**config.mk**
```make
export PLATFORM = asap7
export DESIGN_NAME = add_serial_param
export DESIGN_NICKNAME = d
export VERILOG_FILES = /design/src/rtl/add_serial_param.sv
export SDC_FILE = /design/constraint.sdc
export NUM_CORES = 1
export LEC_CHECK = 0
export ABC_AREA = 1
export BUFFER_PORTS_ARGS = -buffer_cell BUFx2_ASAP7_75t_R
export CORE_UTILIZATION = 45
export CORNER = BC
export CTS_CLUSTER_DIAMETER = 5
export CTS_CLUSTER_SIZE = 12
export DETAILED_ROUTE_END_ITERATION = 7
export HOLD_SLACK_MARGIN = 2.0
export PLACE_DENSITY = 0.68
export SLEW_MARGIN = 20
export SYNTH_ARGS = -nofsm -noshare
export SYNTH_HDL_FRONTEND = slang
export SYNTH_SLANG_ARGS = --single-unit
```
**constraint.sdc**
```tcl
# times in ps, capacitances in fF
create_clock -name clk -period 409 [get_ports clk]
set_clock_uncertainty 15 [all_clocks]
set_input_delay 61.35 -clock clk [delete_from_list [all_inputs] [get_ports clk]]
set_output_delay 61.35 -clock clk [all_outputs]
set_load 3 [all_outputs]
```
**src/rtl/add_serial_param.sv**
```systemverilog
// Digit-serial adder/subtractor: DIGIT bits per cycle, LSB first, start/done handshake.
// Optional saturation of signed overflow is enabled by defining ADD_SERIAL_PARAM_SAT_EN.
module add_serial_param #(
    parameter int WIDTH = 8,
    parameter int DIGIT = 1
) (
    input  logic             clk,
    input  logic             rst,
    input  logic             start,
    input  logic             sub,
    input  logic [WIDTH-1:0] a,
    input  logic [WIDTH-1:0] b,
    output logic             busy,
    output logic             done,
    output logic [WIDTH-1:0] out,
    output logic             cout,
    output logic             ovf
);

    localparam int NSTEP = WIDTH / DIGIT;
    localparam int CW    = (NSTEP > 1) ? $clog2(NSTEP) : 1;

    localparam logic [1:0] ST_IDLE = 2'b00;
    localparam logic [1:0] ST_RUN  = 2'b01;
    localparam logic [1:0] ST_DONE = 2'b10;

    localparam logic [CW-1:0] LAST_STEP = CW'(NSTEP - 1);

    logic [1:0]       state_q, state_d;
    logic [WIDTH-1:0] a_q, a_d;
    logic [WIDTH-1:0] b_q, b_d;
    logic             carry_q, carry_d;
    logic [CW-1:0]    count_q, count_d;
    logic [WIDTH-1:0] out_q, out_d;
    logic             cout_q, cout_d;
    logic             ovf_q, ovf_d;
    logic             busy_q, busy_d;
    logic             done_q, done_d;

    logic [DIGIT:0]       sum_s;
    logic                 msb_cin_s;
    logic                 ovf_s;
    logic [WIDTH+DIGIT-1:0] shift_s;

    // Clamp value for a signed overflow; the wrapped sign bit tells its direction.
    function automatic logic [WIDTH-1:0] sat_value(input logic wrapped_msb);
        logic [WIDTH-1:0] v;
        if (wrapped_msb) begin
            v = {1'b0, {(WIDTH-1){1'b1}}};
        end else begin
            v = {1'b1, {(WIDTH-1){1'b0}}};
        end
        return v;
    endfunction

    // One digit of the ripple sum plus the signed-overflow term of its top bit.
    always_comb begin
        sum_s     = {1'b0, a_q[DIGIT-1:0]} + {1'b0, b_q[DIGIT-1:0]} + {{DIGIT{1'b0}}, carry_q};
        msb_cin_s = sum_s[DIGIT-1] ^ a_q[DIGIT-1] ^ b_q[DIGIT-1];
        ovf_s     = msb_cin_s ^ sum_s[DIGIT];
        shift_s   = {sum_s[DIGIT-1:0], out_q};
    end

    // Next-state and datapath update.
    always_comb begin
        state_d = state_q;
        a_d     = a_q;
        b_d     = b_q;
        carry_d = carry_q;
        count_d = count_q;
        out_d   = out_q;
        cout_d  = cout_q;
        ovf_d   = ovf_q;
        case (state_q)
            ST_IDLE, ST_DONE: begin
                if (start) begin
                    a_d     = a;
                    b_d     = b ^ {WIDTH{sub}};
                    carry_d = sub;
                    count_d = {CW{1'b0}};
                    out_d   = {WIDTH{1'b0}};
                    cout_d  = 1'b0;
                    ovf_d   = 1'b0;
                    state_d = ST_RUN;
                end else begin
                    state_d = ST_IDLE;
                end
            end
            ST_RUN: begin
                out_d   = shift_s[WIDTH+DIGIT-1:DIGIT];
                carry_d = sum_s[DIGIT];
                a_d     = a_q >> DIGIT;
                b_d     = b_q >> DIGIT;
                count_d = count_q + {{(CW-1){1'b0}}, 1'b1};
                if (count_q == LAST_STEP) begin
                    cout_d  = sum_s[DIGIT];
                    ovf_d   = ovf_s;
                    state_d = ST_DONE;
`ifdef ADD_SERIAL_PARAM_SAT_EN
                    if (ovf_s) begin
                        out_d = sat_value(sum_s[DIGIT-1]);
                    end else begin
                        out_d = shift_s[WIDTH+DIGIT-1:DIGIT];
                    end
`endif
                end else begin
                    state_d = ST_RUN;
                end
            end
            default: begin
                state_d = ST_IDLE;
            end
        endcase
        busy_d = (state_d == ST_RUN);
        done_d = (state_d == ST_DONE);
    end

    // State and datapath registers with synchronous reset.
    always_ff @(posedge clk) begin
        if (rst) begin
            state_q <= ST_IDLE;
            a_q     <= {WIDTH{1'b0}};
            b_q     <= {WIDTH{1'b0}};
            carry_q <= 1'b0;
            count_q <= {CW{1'b0}};
            out_q   <= {WIDTH{1'b0}};
            cout_q  <= 1'b0;
            ovf_q   <= 1'b0;
            busy_q  <= 1'b0;
            done_q  <= 1'b0;
        end else begin
            state_q <= state_d;
            a_q     <= a_d;
            b_q     <= b_d;
            carry_q <= carry_d;
            count_q <= count_d;
            out_q   <= out_d;
            cout_q  <= cout_d;
            ovf_q   <= ovf_d;
            busy_q  <= busy_d;
            done_q  <= done_d;
        end
    end

    assign busy = busy_q;
    assign done = done_q;
    assign out  = out_q;
    assign cout = cout_q;
    assign ovf  = ovf_q;

    // sat_value is referenced only in the saturating build.
    logic unused_s;
    assign unused_s = ^sat_value(1'b0);

endmodule

```
Word-level counts from Yosys, hierarchy flattened

Index checks and enable logic that the tools add are counted.

Add/sub/neg operators: 3
Multiply operators: 0
Divide/modulo/power cells: 0
Order comparisons: 0
Equality and inequality tests: 7
Shifts and indexed selects: 0
Mux-type cells: 18
Bitwise gates (word level): 4
Reduce and logical (&&, ||, !) cells: 5

Operator list:

| operator                                                         | count |
|---|---|
| 8-bit case mux with 2 select lines                               | 3 |
| 8-bit 2-to-1 mux                                                 | 3 |
| 8-bit XOR                                                        | 1 |
| 1-bit case mux with 2 select lines                               | 3 |
| 3-bit case mux with 2 select lines                               | 1 |
| 1-bit 2-to-1 mux                                                 | 5 |
| 2-bit by 1-bit == test with 1-bit output (second input constant) | 2 |
| 2-bit == test (second input constant)                            | 2 |
| 2-bit inequality test (second input constant)                    | 2 |
| 2-bit case mux with 2 select lines                               | 1 |
| 3-bit by 1-bit adder with 3-bit output (second input constant)   | 1 |
| 3-bit == test (second input constant)                            | 1 |
| 3-bit 2-to-1 mux                                                 | 1 |
| 3-bit AND reduction                                              | 1 |
| 1-bit XOR                                                        | 3 |
| 1-bit by 1-bit adder with 2-bit output                           | 1 |
| 2-bit by 1-bit adder with 2-bit output                           | 1 |
| 2-bit zero test                                                  | 1 |
| 2-bit 2-to-1 mux                                                 | 1 |
| 2-bit AND reduction                                              | 1 |
| 2-bit nonzero test                                               | 1 |
| 2-bit OR reduction                                               | 1 |

Register bits after elaboration: 34
Bits in latches: 0
Bits in writable memories: 0
Memory bits (read-only): 0
Bits of input ports: 20
Output and inout bits: 12
Logic and storage cells: 47
Memories: 0

Logic depth before layout (Yosys ltp)

Depth in word-level cells: 7
Gate-level depth with buffers: 7
Mapped depth without buffers: 6

Worst setup path after synthesis

No wires, ideal clock.

Path type: in2reg
Start point: in start
End point: reg count_q[0]
Library setup time: 15.2 ps
Arrival: 150.6 ps
Data required time: 378.8 ps
Setup slack: 228.2 ps
Cell stages on the path: 5
Path buffers: 1
Cell sequence: NAND2x2 INVx4 NOR2x2 BUFx6f OA211x2

Longest elaborated chain between the ends: 2

RTL lines:

| item                            | line | text |
|---|---|---|
| start: declaration              | 9    | `input logic start,` |
| 2-bit inequality test (no line) | --   |  |
| 2-bit AND reduction (no line)   | --   |  |
| end signal: assignment          | 125  | `count_q <= {CW{1'b0}};` |
| end signal: assignment          | 136  | `count_q <= count_d;` |
| end: declaration                | 33   | `logic [CW-1:0] count_q, count_d;` |

No other way between the ends.
A chain may end at the register's enable or synchronous reset.

==> impl_metrics.toml <==
[cells_and_area]
drive_gt1_share_pct = 26.5
fillCellCount = 307
final_cells = 267
diodes = 0
synthToLayoutAreaGrowth_pct = 13.9
multi_input_area_um2 = 12.5
fin_util_pct = 54.3
seq_area_um2 = 9.33
nets = 235

[cts]
htree_levels = 2
holdBufCountCts = 0
clock_sinks = 32
cts_buffer_depth = 2
cts_tree = "built"
clkTransAtPathRegs_ps = 21
cts_resized = 0
cts-root-buf = "BUFx2"
clock_latency_ps = 36
cts_buffers = 5
post-cts-setup-buffer-count = 0

[pwr]
pwr_density_cell_mw_per_mm2 = 9120
pwr-share-comb_pct = 22.1
p_leak_nw = 16.3
internal_power_mw = 0.175
p_total_mw = 0.253
ir_worst_vdd_mv = 2.18
p_clk_share_pct = 26.6
p_sw_mw = 0.0779
switching_share_pct = 30.7
power_frac_seq_pct = 51.3

[routing]
dr.pass1.iters = 2
drtIter0Drc = 22
drc_errors = 0
wl_per_cell_um = 1.40
drt-vias-per-instance = 5.55
wl_m2_um = 148
vias = 1481
ant_nets = 0
wl_m4_um = 18
wl_um = 375
dr_wl_m3_um = 190

[floorplanning]
row_count = 26
dieHeight_um = 9.36
dieArea_um2 = 87.7
io_pins = 32
start_util_pct = 47.7
core-area_um2 = 51.2
fp.dieW_um = 9.36

[timing]
relSlewSlack_pct = 63.3
setup_viol = 0
clock.fmax_mhz = 4690
rsz0062_at_grt = "no"
period_needed_ps = 213
slew_viol_final = 0
hold_violations = 0
worstMarginPinSlew_ps = 117
timing.final.crit_share_pct = 52.2
tns_ps = 0
holdWs_ps = 21.0

[job]
cap_violations = 0

[min_path]
hold_depth = 3
hp-start = "a[2]"
hold_class = "input pin to flop"
holdPathEnd = "a_q[2]"

[place]
dp_hpwl_um = 286
dp_cells = 259
gp_congestion = 0.506
port_buffers = 31

[synth]
synth.cell_area_um2 = 24.4
synth.top_cell.area_share_pct = 38.2
yosysSeqAreaShare_pct = 38.2
yosys-top-cells-area = "DFFHQNx1, AOI21x1, AOI22x1"
ys_ff_latch = 32
yosysMostFrequentCell = "DFFHQNx1"
async_flop_share_pct = 0
ys.flop_type = "DFFHQNx1"
netlist_instances = 186
ys_top_cells_by_count = "DFFHQNx1, INVx1, NOR2x1"
syn_nets = 207
ys_types = 22
postSynthAreaPerCell_um2 = 0.131
synth_area_leader_cell = "DFFHQNx1"
yosysWarnings = 1

[global_route]
grt_start_max_net_pins = 27
grt.total_usage_pct = 5.75
grt_overflow = 0
grt_pass1_vias = 1604
grt_first_pass_wirelength_um = 650

[critical_path]
r2r_setup_slack_ps = 196
end_kind = "flop"
critPathKind = "flop to flop"
worstReg2RegStart = "busy"
arrival_ps = 223
crit_fanout = 25
reg2reg_depth = 5
startpoint_type = "flop"
r2r_end = "b_q[5]"
crit_required_ps = 418

[run_status]
outcome = "completed"
[layer usage]
layer,part of all wire [%],track usage [%]
M2,39,11.0
M3,51,12.3
M4,4.8,2.06
M5,4.5,2.40
M6,0,0
M7,0,0
[cell families (layout without fill, tap and decap cells)]
| kind of cell | count (synthesis) | in the layout | share of synthesized area (%) |
|---|---|---|---|
| AND/OR/NAND/NOR | 52 | 52 | 19.7 |
| AO/OA/AOI/OAI | 48 | 48 | 24.6 |
| buffers and inverters | 44 | 73 | 10.8 |
| flip-flops | 32 | 32 | 38.2 |
| XOR/XNOR | 9 | 9 | 5.91 |
| adder cells (fa/ha/maj) | 1 | 1 | 0.836 |
[power by group through the flow]
stage               clock [mW]  combinational (mW)  sequential, mW
floorplan                    0              0.0519           0.134
global placement             0              0.0556           0.135
global route            0.0721              0.0586           0.130
CTS                     0.0688              0.0566           0.130
detailed placement           0              0.0565           0.135
finish                  0.0674              0.0560           0.130
[cells in the final DEF (no fill, tap or decap)]
| master | synthesis | final |
|---|---|---|
| OAI21x1 | 3 | 3 |
| AO21x1 | 1 | 1 |
| INVx3 | 1 | 1 |
| BUFx2 | 6 | 38 |
| NAND2x2 | 2 | 2 |
| NOR2x2 | 1 | 1 |
| AOI21x1 | 25 | 25 |
| XNOR2x2 | 2 | 2 |
| NAND2x1 | 18 | 18 |
| BUFx4f | 2 | 1 |
| AOI22x1 | 16 | 16 |
| NOR3x1 | 1 | 1 |
| BUFx3 | 0 | 1 |
| INVx4 | 1 | 1 |
| OA21x2 | 2 | 2 |
| NOR2x1 | 26 | 26 |
| OA211x2 | 1 | 1 |
| XOR2x2 | 7 | 7 |
| AND3x1 | 4 | 4 |
| INVx1 | 31 | 31 |
| FAx1 | 1 | 1 |
| DFFHQNx1 | 32 | 32 |
[stage by stage]
| stage | area, um2 | worst slack (ps) |
|---|---|---|
| 6_report | 27.8 | 196 |
| 5_1_grt | 27.8 | 187 |
| 4_1_cts | 27.8 | 197 |
| 3_5_place_dp | 27.2 | 174 |
| 3_3_place_gp | 27.2 | 175 |
| 2_1_floorplan | 24.4 | 228 |
[critical path, stage by stage, from the launching register on]
cell,delay (ps)
DFFHQNx1,50
NAND2x2,24
INVx4,22
NOR2x2,54
AOI21x1,15
AOI21x1,11
[worst max path at each step]
stage                     startpoint    endpoint  slack, ps  depth (start not counted)
after global routing            busy      b_q[5]        187                          5
after detailed placement       start  count_q[0]        174                          5
after global placement         start  count_q[0]        175                          5
after CTS                       busy      b_q[5]        197                          5
final                           busy      b_q[5]        196                          5
after floorplan                start  count_q[0]        228                          5
[state kept, by name (all words and copies together), names as in the netlist]
signal and flops:
a_q 8, cout 1, ovf 1, count_q 3
out 8, b_q 8, done 1, busy 1
carry_q 1
[final cells by class]
class	count	area share, %
multi-input cells	110	44.8
inverters	33	5.46
well taps	52	5.46
repair buffers	32	8.45
clock buffers	8	2.26
flip-flops and latches	32	33.6
Note: power is estimated with default switching activity, not from simulation.
